$ cat config.mk
export PLATFORM = ihp-sg13g2
export DESIGN_NAME = pdm_capture_ctrl
export DESIGN_NICKNAME = d
export VERILOG_FILES = /design/src/rtl/pdm_pkg.sv /design/src/rtl/pdm_word_writer.sv /design/src/rtl/pdm_capture_ctrl.sv
export SDC_FILE = /design/constraint.sdc
export NUM_CORES = 1
export LEC_CHECK = 0
export BUFFER_PORTS_ARGS = -buffer_cell sg13g2_buf_2
export CAP_MARGIN = 10
export CORE_MARGIN = 20
export CORE_UTILIZATION = 57
export DETAILED_ROUTE_END_ITERATION = 6
export PLACE_DENSITY = 0.92
export SLEW_MARGIN = 30
export SYNTH_ARGS = -nofsm -noshare
export SYNTH_HDL_FRONTEND = slang
export SYNTH_SLANG_ARGS = --single-unit
$ cat constraint.sdc
create_clock -name clock -period 2.8 [get_ports clock]
set_clock_uncertainty 0.15 [all_clocks]
set_input_delay 0.14 -clock clock [delete_from_list [all_inputs] [get_ports clock]]
set_output_delay 0.14 -clock clock [all_outputs]
set_load 0.005 [all_outputs]
$ cat src/rtl/pdm_pkg.sv
// Shared definitions for the PDM capture path: sample width, default RAM depth
// and the capture controller state encoding.
package pdm_pkg;

  localparam int SAMPLE_W  = 16;
  localparam int PDM_DEPTH = 32768;

  typedef enum logic [1:0] {
    ST_IDLE,
    ST_ARM,
    ST_RECORD,
    ST_DONE
  } pdm_state_t;

endpackage : pdm_pkg

$ cat src/rtl/pdm_word_writer.sv
// Write side of the capture path: turns a qualified word-done strobe into a
// single-cycle RAM write at the next free address and tracks fill level.
module pdm_word_writer
  import pdm_pkg::*;
#(
  parameter int DEPTH  = PDM_DEPTH,
  parameter int ADDR_W = $clog2(DEPTH)
) (
  input  logic                clock,
  input  logic                reset,
  input  logic                i_clear,
  input  logic                i_capture,
  input  logic [SAMPLE_W-1:0] i_data,
  output logic                o_we,
  output logic [ADDR_W-1:0]   o_addr,
  output logic [SAMPLE_W-1:0] o_wdata,
  output logic [ADDR_W:0]     o_count,
  output logic                o_full
);

  localparam logic [ADDR_W:0] CNT_ONE  = (ADDR_W+1)'(1);
  localparam logic [ADDR_W:0] CNT_LAST = (ADDR_W+1)'(DEPTH - 1);

  logic                r_we;
  logic [ADDR_W-1:0]   r_addr;
  logic [SAMPLE_W-1:0] r_wdata;
  logic [ADDR_W:0]     r_count;
  logic                r_full;

  // Issue one write per accepted word; once the last address is written the
  // full flag blocks any further captures so the address never wraps.
  always_ff @(posedge clock) begin
    if (reset) begin
      r_we    <= 1'b0;
      r_addr  <= '0;
      r_wdata <= '0;
      r_count <= '0;
      r_full  <= 1'b0;
    end else begin
      r_we <= 1'b0;
      if (i_clear) begin
        r_addr  <= '0;
        r_count <= '0;
        r_full  <= 1'b0;
      end else if (i_capture && !r_full) begin
        r_we    <= 1'b1;
        r_wdata <= i_data;
        r_addr  <= r_count[ADDR_W-1:0];
        r_count <= r_count + CNT_ONE;
        if (r_count == CNT_LAST) begin
          r_full <= 1'b1;
        end
      end
    end
  end

  assign o_we    = r_we;
  assign o_addr  = r_addr;
  assign o_wdata = r_wdata;
  assign o_count = r_count;
  assign o_full  = r_full;

endmodule : pdm_word_writer

$ cat src/rtl/pdm_capture_ctrl.sv
// Recording sequencer: gates the deserializer, drops the leading partial
// words after enable, and hands valid words to the RAM writer until stop or
// memory full.
module pdm_capture_ctrl
  import pdm_pkg::*;
#(
  parameter int DEPTH         = PDM_DEPTH,
  parameter int ADDR_W        = $clog2(DEPTH),
  parameter int DISCARD_WORDS = 1
) (
  input  logic                clock,
  input  logic                reset,
  input  logic                start,
  input  logic                stop,
  input  logic                des_done,
  input  logic [SAMPLE_W-1:0] des_data,
  output logic                des_enable,
  output logic                mem_we,
  output logic [ADDR_W-1:0]   mem_addr,
  output logic [SAMPLE_W-1:0] mem_wdata,
  output logic                busy,
  output logic                full,
  output logic [ADDR_W:0]     word_count
);

  localparam int DISC_W = (DISCARD_WORDS > 0) ? $clog2(DISCARD_WORDS + 1) : 1;
  localparam logic [DISC_W-1:0] DISC_INIT = DISC_W'(DISCARD_WORDS);
  localparam logic [DISC_W-1:0] DISC_ONE  = DISC_W'(1);

  pdm_state_t        r_state;
  pdm_state_t        w_nextState;
  logic [DISC_W-1:0] r_discardCnt;
  logic              w_startAccept;
  logic              w_capture;
  logic              w_full;

  assign w_startAccept = (r_state == ST_IDLE) && start;
  assign w_capture     = (r_state == ST_RECORD) && des_done;

  // State register.
  always_ff @(posedge clock) begin
    if (reset) begin
      r_state <= ST_IDLE;
    end else begin
      r_state <= w_nextState;
    end
  end

  // Discard counter: loaded on start, counts down on done pulses while arming.
  always_ff @(posedge clock) begin
    if (reset) begin
      r_discardCnt <= '0;
    end else if (w_startAccept) begin
      r_discardCnt <= DISC_INIT;
    end else if ((r_state == ST_ARM) && des_done && (r_discardCnt != '0)) begin
      r_discardCnt <= r_discardCnt - DISC_ONE;
    end
  end

  // Next-state and status outputs; stop and full both end the pass via DONE.
  always_comb begin
    w_nextState = r_state;
    des_enable  = 1'b0;
    busy        = 1'b0;
    case (r_state)
      ST_IDLE: begin
        if (start) begin
          w_nextState = ST_ARM;
        end
      end
      ST_ARM: begin
        des_enable = 1'b1;
        busy       = 1'b1;
        if (stop) begin
          w_nextState = ST_DONE;
        end else if (r_discardCnt == '0) begin
          w_nextState = ST_RECORD;
        end else if (des_done && (r_discardCnt == DISC_ONE)) begin
          w_nextState = ST_RECORD;
        end
      end
      ST_RECORD: begin
        des_enable = 1'b1;
        busy       = 1'b1;
        if (stop || w_full) begin
          w_nextState = ST_DONE;
        end
      end
      ST_DONE: begin
        w_nextState = ST_IDLE;
      end
      default: begin
        w_nextState = ST_IDLE;
      end
    endcase
  end

  pdm_word_writer #(
    .DEPTH  (DEPTH),
    .ADDR_W (ADDR_W)
  ) u_writer (
    .clock     (clock),
    .reset     (reset),
    .i_clear   (w_startAccept),
    .i_capture (w_capture),
    .i_data    (des_data),
    .o_we      (mem_we),
    .o_addr    (mem_addr),
    .o_wdata   (mem_wdata),
    .o_count   (word_count),
    .o_full    (w_full)
  );

  assign full = w_full;

endmodule : pdm_capture_ctrl

### Word level (Yosys, flattened, before mapping)

Cells that the tools add are included.

* logic and storage cells: 42
* flip-flop bits (word level): 52
* bits of input ports: 21
* output and inout port bits: 51

* bitwise logic cells: 1
* $add $sub $neg: 2
* mux-type cells: 10
* reduce and logical (&&, ||, !) cells: 15
* eq/ne operators: 7

Operators by type and width (number)
* adder 16 x 1 -> 16 bit (second input constant): 1
* equality test 16 x 15 -> 1 bit (second input constant): 1
* two-way mux 2 bit: 5
* one-hot mux 2 bit (4 select lines): 1
* logical AND 1 bit: 6
* equality test 2 bit (second input constant): 2
* two-way mux 1 bit: 4
* inequality test 4 x 3 -> 1 bit (second input constant): 1
* AND reduction 2 bit: 2
* OR reduction 2 bit: 2
* AND reduction 3 bit: 1
* equality test 2 x 1 -> 1 bit (second input constant): 1
* logical NOT 2 bit: 1
* inequality test 2 x 1 -> 1 bit (second input constant): 1
* inequality test 2 bit (second input constant): 1
* nonzero test 2 bit: 1
* logical NOT 1 bit: 1
* logical OR 1 bit: 1
* NOT 1 bit: 1
* subtractor 1 bit (second input constant): 1

### Longest topological paths before layout

Gate-level depths: netlist of run 1.

* word-level depth: 5
* depth in mapped cells: 6
* depth with buffers taken out: 4

### By module

From an unflattened synthesis of run 1, not the netlist that was laid out.

* cells, all modules: 253
* area, all modules: 4305.6 um^2

By module, submodules not included
* pdm_word_writer: instances 1, cells each 230, seq. area each 2400.5 um^2, area an instance 3959.0 um^2
* pdm_capture_ctrl: instances 1, cells each 23, seq. area each 147.0 um^2, area an instance 346.6 um^2

### Least setup slack after synthesis of run 1

OpenSTA, ideal clock, no wires.

* kind: register to register
* from: register u_writer.r_count[5], in the netlist u_writer.o_count[5]
* to: register u_writer.r_count[14], in the netlist u_writer.o_count[14]
* setup time: 122 ps
* path buffers: 0
* period minus slack after synthesis: 1230 ps
* data required time: 2528 ps
* stages on the path, launching flop included: 5
* arrival time: 958 ps
* path slack: 1570 ps
* cells stage by stage: dfrbpq_1 -> nand4_1 -> nor4_2 -> and4_1 -> mux2_1

* cells in the longest elaborated chain, start to end: 1

Ends and longest elaborated chain
* from (decl): RTL line pdm_word_writer.sv:27 `logic [ADDR_W:0] r_count;`
* from (signal assigned): RTL line pdm_word_writer.sv:49 `r_count <= r_count + CNT_ONE;`
* adder 16 x 1 -> 16 bit: RTL line pdm_word_writer.sv:49

No other way between the ends.
A chain may end at the register's enable or synchronous reset.

### Final worst setup path of run 1

* from: register r_state[1]
* to: register u_writer.r_addr[13], in the netlist u_writer.o_addr[13]

* cells in the longest elaborated chain, start to end: 3
* elaborated cells on any way between the ends: 6
* those cells by class: 1 x eq/ne; 5 x reduce/logical

Ends and longest elaborated chain
* from (decl): RTL line pdm_capture_ctrl.sv:30 `pdm_state_t r_state;`
* from (signal assigned): RTL line pdm_capture_ctrl.sv:45 `r_state <= w_nextState;`
* equality test 2 bit or logical NOT 2 bit (tied branches): RTL line pdm_capture_ctrl.sv:38, pdm_capture_ctrl.sv:37
* logical AND 1 bit, on equally long branches: RTL line pdm_capture_ctrl.sv:38, pdm_capture_ctrl.sv:37
* logical AND 1 bit or OR reduction 2 bit (tied branches)
* to (signal assigned): RTL line pdm_word_writer.sv:48 `r_addr <= r_count[ADDR_W-1:0];`
* to (decl): RTL line pdm_word_writer.sv:25 `logic [ADDR_W-1:0] r_addr;`

Parallel ways exist; a longest one is shown, timed or not.

==> results.sh, run 1 <==
export IMPL_status="completed"
export IMPL_vias=2185
export IMPL_yosysSeqAreaShare=0.579
export IMPL_antenna_found_initial=0
export IMPL_hp_start="stop"
export IMPL_insertedDiodeCount=0
export IMPL_period_share=0.587
export IMPL_drive_above_1_share=0.201
export IMPL_hpwl_um=7400
export IMPL_drc=0
export IMPL_ys_seq_elements=52
export IMPL_start_util=0.606
export IMPL_peakVddDrop_mv=2.24
export IMPL_reg2reg_slack_ns=1.16
export IMPL_clockBufferDepth=2
export IMPL_multiInputGateArea_mm2=0.00167
export IMPL_overflow=0
export IMPL_io_buffers=71
export IMPL_setup_viol=0
export IMPL_hold_viol_final=0
export IMPL_cp_max_fo=8
export IMPL_clk_pin_slew_ns=0.05
export IMPL_rsz0062_at_grt="false"
export IMPL_ys_flop_type="dfrbpq_1"
export IMPL_timing_rr_end="u_writer.o_addr[13]$_SDFFE_PP0P_"
export IMPL_setup_tns_ns=0
export IMPL_p_leak_nw=125
export IMPL_dieArea_mm2=0.0164
export IMPL_critPathLaunchType="flop"
export IMPL_core_mm2=0.00726
export IMPL_nets=431
export IMPL_grt_pass1_wl_um=14700
export IMPL_p_per_area_mw_per_mm2=243
export IMPL_antenna_left=0
export IMPL_seqCellArea_mm2=0.00255
export IMPL_gp_congestion=0.502
export IMPL_postCtsSetupBuffers=0
export IMPL_nWellTaps=0
export IMPL_grt_usage=0.0827
export IMPL_vias_per_cell=5.30
export IMPL_cts_made_buffers=9
export IMPL_routedWlPerCell_um=23.4
export IMPL_die_y_um=128
export IMPL_dr_first_iter_drc_count=142
export IMPL_row_count=22
export IMPL_cts_sinks=52
export IMPL_critPathKind="reg2reg"
export IMPL_synth_distinct_cells=29
export IMPL_fmax_ghz=0.608
export IMPL_synth_warnings=1
export IMPL_drv_fanout=0
export IMPL_first_pass_iters=4
export IMPL_maxSlewViolCount=0
export IMPL_grt_max_degree=9
export IMPL_r2r_start="r_state[1]$_SDFFE_PP0P_"
export IMPL_ios=72
export IMPL_die_w_um=128
export IMPL_grt_pass1_vias=2169
export IMPL_critPathCaptureType="flop"
export IMPL_final_util=0.802
export IMPL_cts_tree="done"
export IMPL_crit_required_ns=2.76
export IMPL_clk_latency_ns=0.23
export IMPL_fillerInstances=291
export IMPL_slew_headroom=0.888
export IMPL_fin_crit_ns=1.64
export IMPL_cts_root_buf="buf_4"
export IMPL_synthCells=260
export IMPL_synth_area_per_cell_um2=16.9
export IMPL_startpoint="r_state[1]$_SDFFE_PP0P_"
export IMPL_syn_area_mm2=0.00440
export IMPL_wl_um=9640
export IMPL_cap_violations=0
export IMPL_h_tree_depth=3
export IMPL_area_growth_synth_to_final_pct=32.3
export IMPL_r2r_cells=7
export IMPL_worst_hold_path_type="in2reg"
export IMPL_critPathCapture="u_writer.o_addr[13]$_SDFFE_PP0P_"
export IMPL_tightest_slew_ns=0.282
export IMPL_critPathArrivalTime_ns=1.60
[registers in the layout, summed over array words and instances, names as in the netlist]
signal / count
u_writer.o_wdata: 16
u_writer.o_full: 1
u_writer.o_addr: 15
u_writer.o_count: 16
r_discardCnt: 1
u_writer.o_we: 1
r_state: 2
[placed cells by master, fill, tap and decap left out, drive strengths merged, types with 3 or more instances in the layout]
master and instances:
and2 4, buf 97, tiehi 52, nand4 4, inv 12, nor2 15, a21oi 41, dlygate4sd3 16
nor2b 5, xnor2 7, nand2b 3, o21ai 9, nand2 66, a21o 3, dfrbpq 52, mux2 4
nand3 5, nor4 7
[layout make-up]
| cell class | count | share of cell area |
|---|---|---|
| Clock buffer | 9 | 0.0224 |
| Clock inverter | 4 | 0.00374 |
| Inverter | 8 | 0.00748 |
| Multi-Input combinational cell | 183 | 0.288 |
| Sequential cell | 52 | 0.437 |
| Tie cell | 52 | 0.0648 |
| Timing Repair Buffer | 104 | 0.177 |
[what timing repair did]
action / in CTS / in global routing
hold endpoints to repair: 16 / 0
hold buffers: 16 / 0
gates resized for setup: 0 / 0
[critical path, cell delays in order, from the launching register on]
cell      delay (ns)
dfrbpq_1        0.25
nand2b_1        0.13
buf_1           0.17
nor2_1          0.24
buf_1           0.20
buf_1           0.19
nand2_1         0.11
a21oi_1         0.07
[cell families (layout without fill, tap and decap cells)]
family	after synthesis	in the layout	synth area share
and+or+nand+nor	118	118	0.227
AOI/OAI and AO/OA	54	54	0.114
DFF	52	52	0.579
buffers and inverters	24	125	0.0392
xor gates and xnor gates	7	7	0.0231
muxes	4	4	0.0165
other	1	52	0.00165
[routing by layer]
| layer | part of all wire | vias to the layer above | wire length [um] | GRT usage |
|---|---|---|---|---|
| Metal3 | 0.40 | 52 | 3820 | 0.110 |
| Metal5 | 0 | - | 0 | 0 |
| Metal4 | 0.030 | 0 | 293 | 0 |
| Metal1 | - | 1161 | - | - |
| Metal2 | 0.57 | 972 | 5530 | 0.237 |
[how the worst min path moves through the flow]
stage                                             endpoint  slack, ns  cells past startpoint
final                              r_state[1]$_SDFFE_PP0P_       0.04                      3
after global routing               r_state[1]$_SDFFE_PP0P_       0.02                      3
after CTS                          r_state[1]$_SDFFE_PP0P_       0.02                      3
after detailed placement  u_writer.o_wdata[2]$_SDFFE_PP0P_       0.14                      2
after global placement    u_writer.o_wdata[8]$_SDFFE_PP0P_       0.14                      2
after floorplan           u_writer.o_wdata[0]$_SDFFE_PP0P_        0.1                      2
[stage by stage]
step,hold slack [ns],setup WS (ns),power (mW),cell area [um^2],cells
floorplan,0.0958,1.57,1.10,4770,311
global placement,0.136,1.28,1.13,5410,383
detailed placement,0.140,1.17,1.13,5410,383
CTS,0.0154,1.15,1.42,5820,412
global route,0.0154,0.968,1.46,5820,412
finish,0.0365,1.16,1.42,5820,412
[synthesized netlist by cell type (4+ instances only)]
cell	n	share of area
a21oi_1	41	0.085
o21ai_1	9	0.019
dfrbpq_1	52	0.58
and2_1	4	0.0082
xnor2_1	7	0.023
buf_1	12	0.020
nand4_1	4	0.0099
nand3_1	5	0.010
nand2_1	66	0.11
mux2_1	4	0.016
nor2_1	15	0.025
nor2b_1	4	0.0082
nor4_1	6	0.015
inv_1	8	0.0099
[where the power goes]
group          internal, mW  switching [mW]  total [mW]
clock network         0.123           0.156       0.279
logic                0.0469          0.0617       0.109
registers              1.02         0.00820        1.03
Note: power is estimated with default switching activity, not from simulation.
==> inputs of run 2 (changes only) <==
Settings changed: CORE_UTILIZATION 57 to 53, PLACE_DENSITY 0.92 to 0.87.
Clock period 2.8 ns to 1.68 ns, I/O delays scaled along.
==> results.sh, run 2 (synthesis results as in run 1) <==
export IMPL_min_delay_path_depth=4
export IMPL_wl_um=9510
export IMPL_peakVddDrop_mv=3.50
export IMPL_power_frac_comb=0.079
export IMPL_critPathKind="reg2reg"
export IMPL_clockBufferDepth=2
export IMPL_cts_root_buf="buf_4"
export IMPL_p_sw_mw=0.381
export IMPL_io_buffers=71
export IMPL_grt_pass1_vias=2230
export IMPL_setup_tns_ns=0
export IMPL_hold_viol_final=0
export IMPL_fin_crit_ns=1.44
export IMPL_vias=2185
export IMPL_cp_max_fo=7
export IMPL_grt_usage=0.0773
export IMPL_layout_commonest_cell="buf_2"
export IMPL_power_mw=2.37
export IMPL_drv_fanout=0
export IMPL_fin_ws_ns=0.242
export IMPL_antenna_left=0
export IMPL_drc=0
export IMPL_worst_hold_path_type="in2reg"
export IMPL_pwr_share_clk=0.199
export IMPL_swShare=0.161
export IMPL_final_util=0.747
export IMPL_h_tree_depth=3
export IMPL_die_w_um=131
export IMPL_tightest_slew_ns=0.303
export IMPL_cts_tree="done"
export IMPL_most_common_layout_cells="buf_2, nand2_1, dfrbpq_1, tiehi, a21oi_1"
export IMPL_hpwl_um=7140
export IMPL_die_y_um=131
export IMPL_pre_cts_slack_ns=0.277
export IMPL_routedWlPerCell_um=22.9
export IMPL_gp_congestion=0.533
export IMPL_drive_above_1_share=0.202
export IMPL_area_growth_synth_to_final_pct=33.8
export IMPL_cap_violations=0
export IMPL_grt_max_degree=9
export IMPL_postCtsSetupBuffers=0
export IMPL_period_share=0.856
export IMPL_cts_sinks=52
export IMPL_reg2reg_slack_ns=0.24
export IMPL_insertedDiodeCount=0
export IMPL_dr_first_iter_drc_count=166
export IMPL_row_count=23
export IMPL_antenna_found_initial=0
export IMPL_cts_resized=0
export IMPL_cts_made_buffers=9
export IMPL_grt_pass1_wl_um=14800
export IMPL_rsz0062_at_grt="false"
export IMPL_r2r_cells=4
export IMPL_nWellTaps=0
export IMPL_p_leak_nw=156
export IMPL_vias_per_cell=5.25
export IMPL_r2r_start="u_writer.o_count[2]$_SDFFE_PP0P_"
export IMPL_timing_rr_end="u_writer.o_count[14]$_SDFFE_PP0P_"
export IMPL_start_util=0.558
export IMPL_seqPwrFrac=0.722
export IMPL_ios=72
export IMPL_hp_start="start"
export IMPL_critPathCaptureType="flop"
export IMPL_core_mm2=0.00789
export IMPL_crit_required_ns=1.65
export IMPL_clk_latency_ns=0.23
export IMPL_critPathArrivalTime_ns=1.41
export IMPL_p_per_area_mw_per_mm2=403
export IMPL_fmax_ghz=0.696
export IMPL_maxSlewViolCount=0
export IMPL_critPathLaunchType="flop"
export IMPL_clk_pin_slew_ns=0.05
export IMPL_slew_headroom=0.879
export IMPL_hold_buffers=20
export IMPL_overflow=0
export IMPL_p_int_mw=1.99
export IMPL_nets=435
export IMPL_first_pass_iters=4
export IMPL_status="completed"
export IMPL_dieArea_mm2=0.0172
export IMPL_min_to="r_discardCnt$_SDFFE_PP0P_"
export IMPL_setup_viol=0
## run 2: cell types whose count changed in the layout (fill, tap and decap cells not counted), sizes merged
| cell | change |
|---|---|
| dlygate4sd3 | +4 |
## run 2: worst max path at each step
stage / slack, ns / startpoint / cells after the start / to
floorplan: 0.45 / u_writer.o_count[5]$_SDFFE_PP0P_ / 4 / u_writer.o_count[14]$_SDFFE_PP0P_
global placement: 0.34 / r_state[1]$_SDFFE_PP0P_ / 6 / u_writer.o_addr[6]$_SDFFE_PP0P_
detailed placement: 0.28 / u_writer.o_count[2]$_SDFFE_PP0P_ / 4 / u_writer.o_count[14]$_SDFFE_PP0P_
CTS: 0.25 / r_state[1]$_SDFFE_PP0P_ / 6 / u_writer.o_addr[7]$_SDFFE_PP0P_
global route: 0.15 / r_state[1]$_SDFFE_PP0P_ / 6 / u_writer.o_wdata[8]$_SDFFE_PP0P_
finish: 0.24 / u_writer.o_count[2]$_SDFFE_PP0P_ / 4 / u_writer.o_count[14]$_SDFFE_PP0P_
## run 2: per-layer routing
| layer | vias to the layer above | global-route usage | routed length [um] |
|---|---|---|---|
| Metal5 | - | 0 | 0 |
| Metal1 | 1168 | - | - |
| Metal4 | 0 | 0 | 260 |
| Metal2 | 970 | 0.207 | 5230 |
| Metal3 | 47 | 0.115 | 4020 |
## run 2: final cells by class
type,count,area (um^2)
Timing Repair Buffer,108,1100
Inverter,8,43.5
Clock buffer,9,131
Clock inverter,4,21.8
Fill cell,358,2000
Sequential cell,52,2550
Multi-Input combinational cell,183,1670
Tie cell,52,377
## run 2: worst max-delay path, cell delays in order, from the launching register on
cell and delay (ns):
dfrbpq_1 0.27, nand4_1 0.22, nor4_2 0.29, and4_1 0.23, mux2_1 0.16
## run 2: power by group through the flow
stage          Combinational, mW  Clock, mW  Sequential, mW
6_report                   0.188      0.472            1.71
5_1_grt                    0.209      0.528            1.71
4_1_cts                    0.183      0.485            1.71
3_5_place_dp               0.151          0            1.74
3_3_place_gp               0.149          0            1.74
2_1_floorplan             0.0934          0            1.74
## run 2: stage by stage
step / hold slack (ns) / cells / cell area, um^2
global route: 0.0160 / 416 / 5890
CTS: 0.0212 / 416 / 5890
finish: 0.0285 / 416 / 5890
floorplan: 0.0398 / 311 / 4770
global placement: 0.106 / 383 / 5410
detailed placement: 0.112 / 383 / 5410
==> inputs of run 3 (changes only) <==
Settings changed: GPL_ROUTABILITY_DRIVEN set to 0, PLACE_DENSITY 0.87 to 0.82.
==> results.sh, run 3 (synthesis results as in run 1) <==
export IMPL_status="completed"
export IMPL_dieArea_mm2=0.0172
export IMPL_crit_buf_inv=1
export IMPL_slew_headroom=0.871
export IMPL_clk_latency_ns=0.23
export IMPL_cts_sinks=52
export IMPL_layout_commonest_cell="buf_2"
export IMPL_grt_pass1_wl_um=14400
export IMPL_period_share=0.872
export IMPL_drc=0
export IMPL_p_leak_nw=156
export IMPL_cap_violations=0
export IMPL_peakVddDrop_mv=5.03
export IMPL_nets=436
export IMPL_slowest_stage="nor2_1"
export IMPL_multiInputGateArea_mm2=0.00167
export IMPL_cpPeakStageDelay_ns=0.31
export IMPL_clockBufferDepth=2
export IMPL_cp_max_fo=8
export IMPL_drive_above_1_share=0.204
export IMPL_die_y_um=131
export IMPL_cts_root_buf="buf_4"
export IMPL_crit_required_ns=1.63
export IMPL_start_util=0.558
export IMPL_core_mm2=0.00789
export IMPL_grt_max_degree=9
export IMPL_insertedDiodeCount=0
export IMPL_antenna_left=0
export IMPL_fillerInstances=353
export IMPL_hpwl_um=6970
export IMPL_r2r_start="r_state[1]$_SDFFE_PP0P_"
export IMPL_setup_tns_ns=0
export IMPL_p_per_area_mw_per_mm2=401
export IMPL_path_delay_family="simple AND/OR/NAND/NOR gates"
export IMPL_area_growth_synth_to_final_pct=34.2
export IMPL_hold_viol_final=0
export IMPL_critPathArrivalTime_ns=1.41
export IMPL_die_w_um=131
export IMPL_drv_fanout=0
export IMPL_vias_per_cell=5.27
export IMPL_min_delay_path_depth=4
export IMPL_h_tree_depth=3
export IMPL_path_cells="nand2b_1, nor2_1, buf_1, nand2_1, a21oi_1"
export IMPL_cts_made_buffers=9
export IMPL_seqCellArea_mm2=0.00255
export IMPL_final_util=0.749
export IMPL_critPathLaunchType="flop"
export IMPL_timing_rr_end="u_writer.o_wdata[0]$_SDFFE_PP0P_"
export IMPL_post_dp_cell_area_mm2=0.00543
export IMPL_routedWlPerCell_um=22.1
export IMPL_design_area_mm2=0.00591
export IMPL_grt_usage=0.0743
export IMPL_antenna_found_initial=0
export IMPL_worst_hold_path_type="in2reg"
export IMPL_first_pass_iters=4
export IMPL_maxSlewViolCount=0
export IMPL_io_buffers=71
export IMPL_nWellTaps=0
export IMPL_clk_pin_slew_ns=0.05
export IMPL_ios=72
export IMPL_rsz0062_at_grt="false"
export IMPL_wl_um=9210
export IMPL_critPathKind="reg2reg"
export IMPL_reg2reg_slack_ns=0.22
export IMPL_overflow=0
export IMPL_vias=2199
export IMPL_most_common_layout_cells="buf_2, nand2_1, dfrbpq_1, tiehi, a21oi_1"
export IMPL_critPathCaptureType="flop"
export IMPL_min_to="r_discardCnt$_SDFFE_PP0P_"
export IMPL_cts_resized=0
export IMPL_row_count=23
export IMPL_grt_pass1_vias=2205
export IMPL_cts_tree="done"
export IMPL_setup_viol=0
export IMPL_fmax_ghz=0.683
export IMPL_hp_start="start"
export IMPL_tightest_slew_ns=0.324
export IMPL_dr_first_iter_drc_count=148
export IMPL_r2r_cells=5
export IMPL_fin_crit_ns=1.46
## run 3: changes by cell type in the layout (fill, tap and decap cells not counted), sizes merged
cell / change
buf: +1
## run 3: area by class of cell
cell class,count,area share
clock buffers,9,0.0221
clock inverters,4,0.00369
inverters,8,0.00737
multi-input cells,183,0.284
flip-flops and latches,52,0.431
tie cells,52,0.0639
repair buffers,109,0.188
## run 3: worst max-delay path by stage
stage / slack [ns] / endpoint / start / cells past startpoint
detailed placement: 0.26 / u_writer.o_wdata[4]$_SDFFE_PP0P_ / r_state[1]$_SDFFE_PP0P_ / 5
global route: 0.08 / u_writer.o_wdata[0]$_SDFFE_PP0P_ / r_state[1]$_SDFFE_PP0P_ / 5
CTS: 0.24 / u_writer.o_wdata[4]$_SDFFE_PP0P_ / r_state[1]$_SDFFE_PP0P_ / 5
floorplan: 0.45 / u_writer.o_count[14]$_SDFFE_PP0P_ / u_writer.o_count[5]$_SDFFE_PP0P_ / 4
global placement: 0.33 / u_writer.o_addr[13]$_SDFFE_PP0P_ / r_state[1]$_SDFFE_PP0P_ / 5
finish: 0.22 / u_writer.o_wdata[0]$_SDFFE_PP0P_ / r_state[1]$_SDFFE_PP0P_ / 5
## run 3: where the power goes
group / switching (mW) / internal, mW / total [mW]
registers: 0.0134 / 1.70 / 1.71
clock network: 0.262 / 0.205 / 0.467
logic: 0.101 / 0.0880 / 0.189
total: 0.376 / 1.99 / 2.37
## run 3: timing repair
action                    in CTS  in global routing
hold buffers                  20                  0
hold endpoints to repair      20                  0
setup buffers                  0                  0
## run 3: worst min-delay path, stage by stage
cell and delay [ns]:
buf_2 0.06, nor2b_1 0.09, o21ai_1 0.09, a21oi_1 0.06
## run 3: per-stage QoR
step	worst slack [ns]	total power, mW	cells	hold slack (ns)
global route	0.0782	2.45	417	0.0274
CTS	0.241	2.38	417	0.0254
global placement	0.334	1.89	384	0.106
detailed placement	0.260	1.89	384	0.110
finish	0.216	2.37	417	0.0482
floorplan	0.450	1.83	311	0.0398
## run 3: metal layers
metal / global-route usage / wire [um] / vias up
Metal5: 0 / 0 / -
Metal4: 0 / 197 / 0
Metal3: 0.106 / 3740 / 32
Metal2: 0.204 / 5270 / 995
Metal1: - / - / 1172
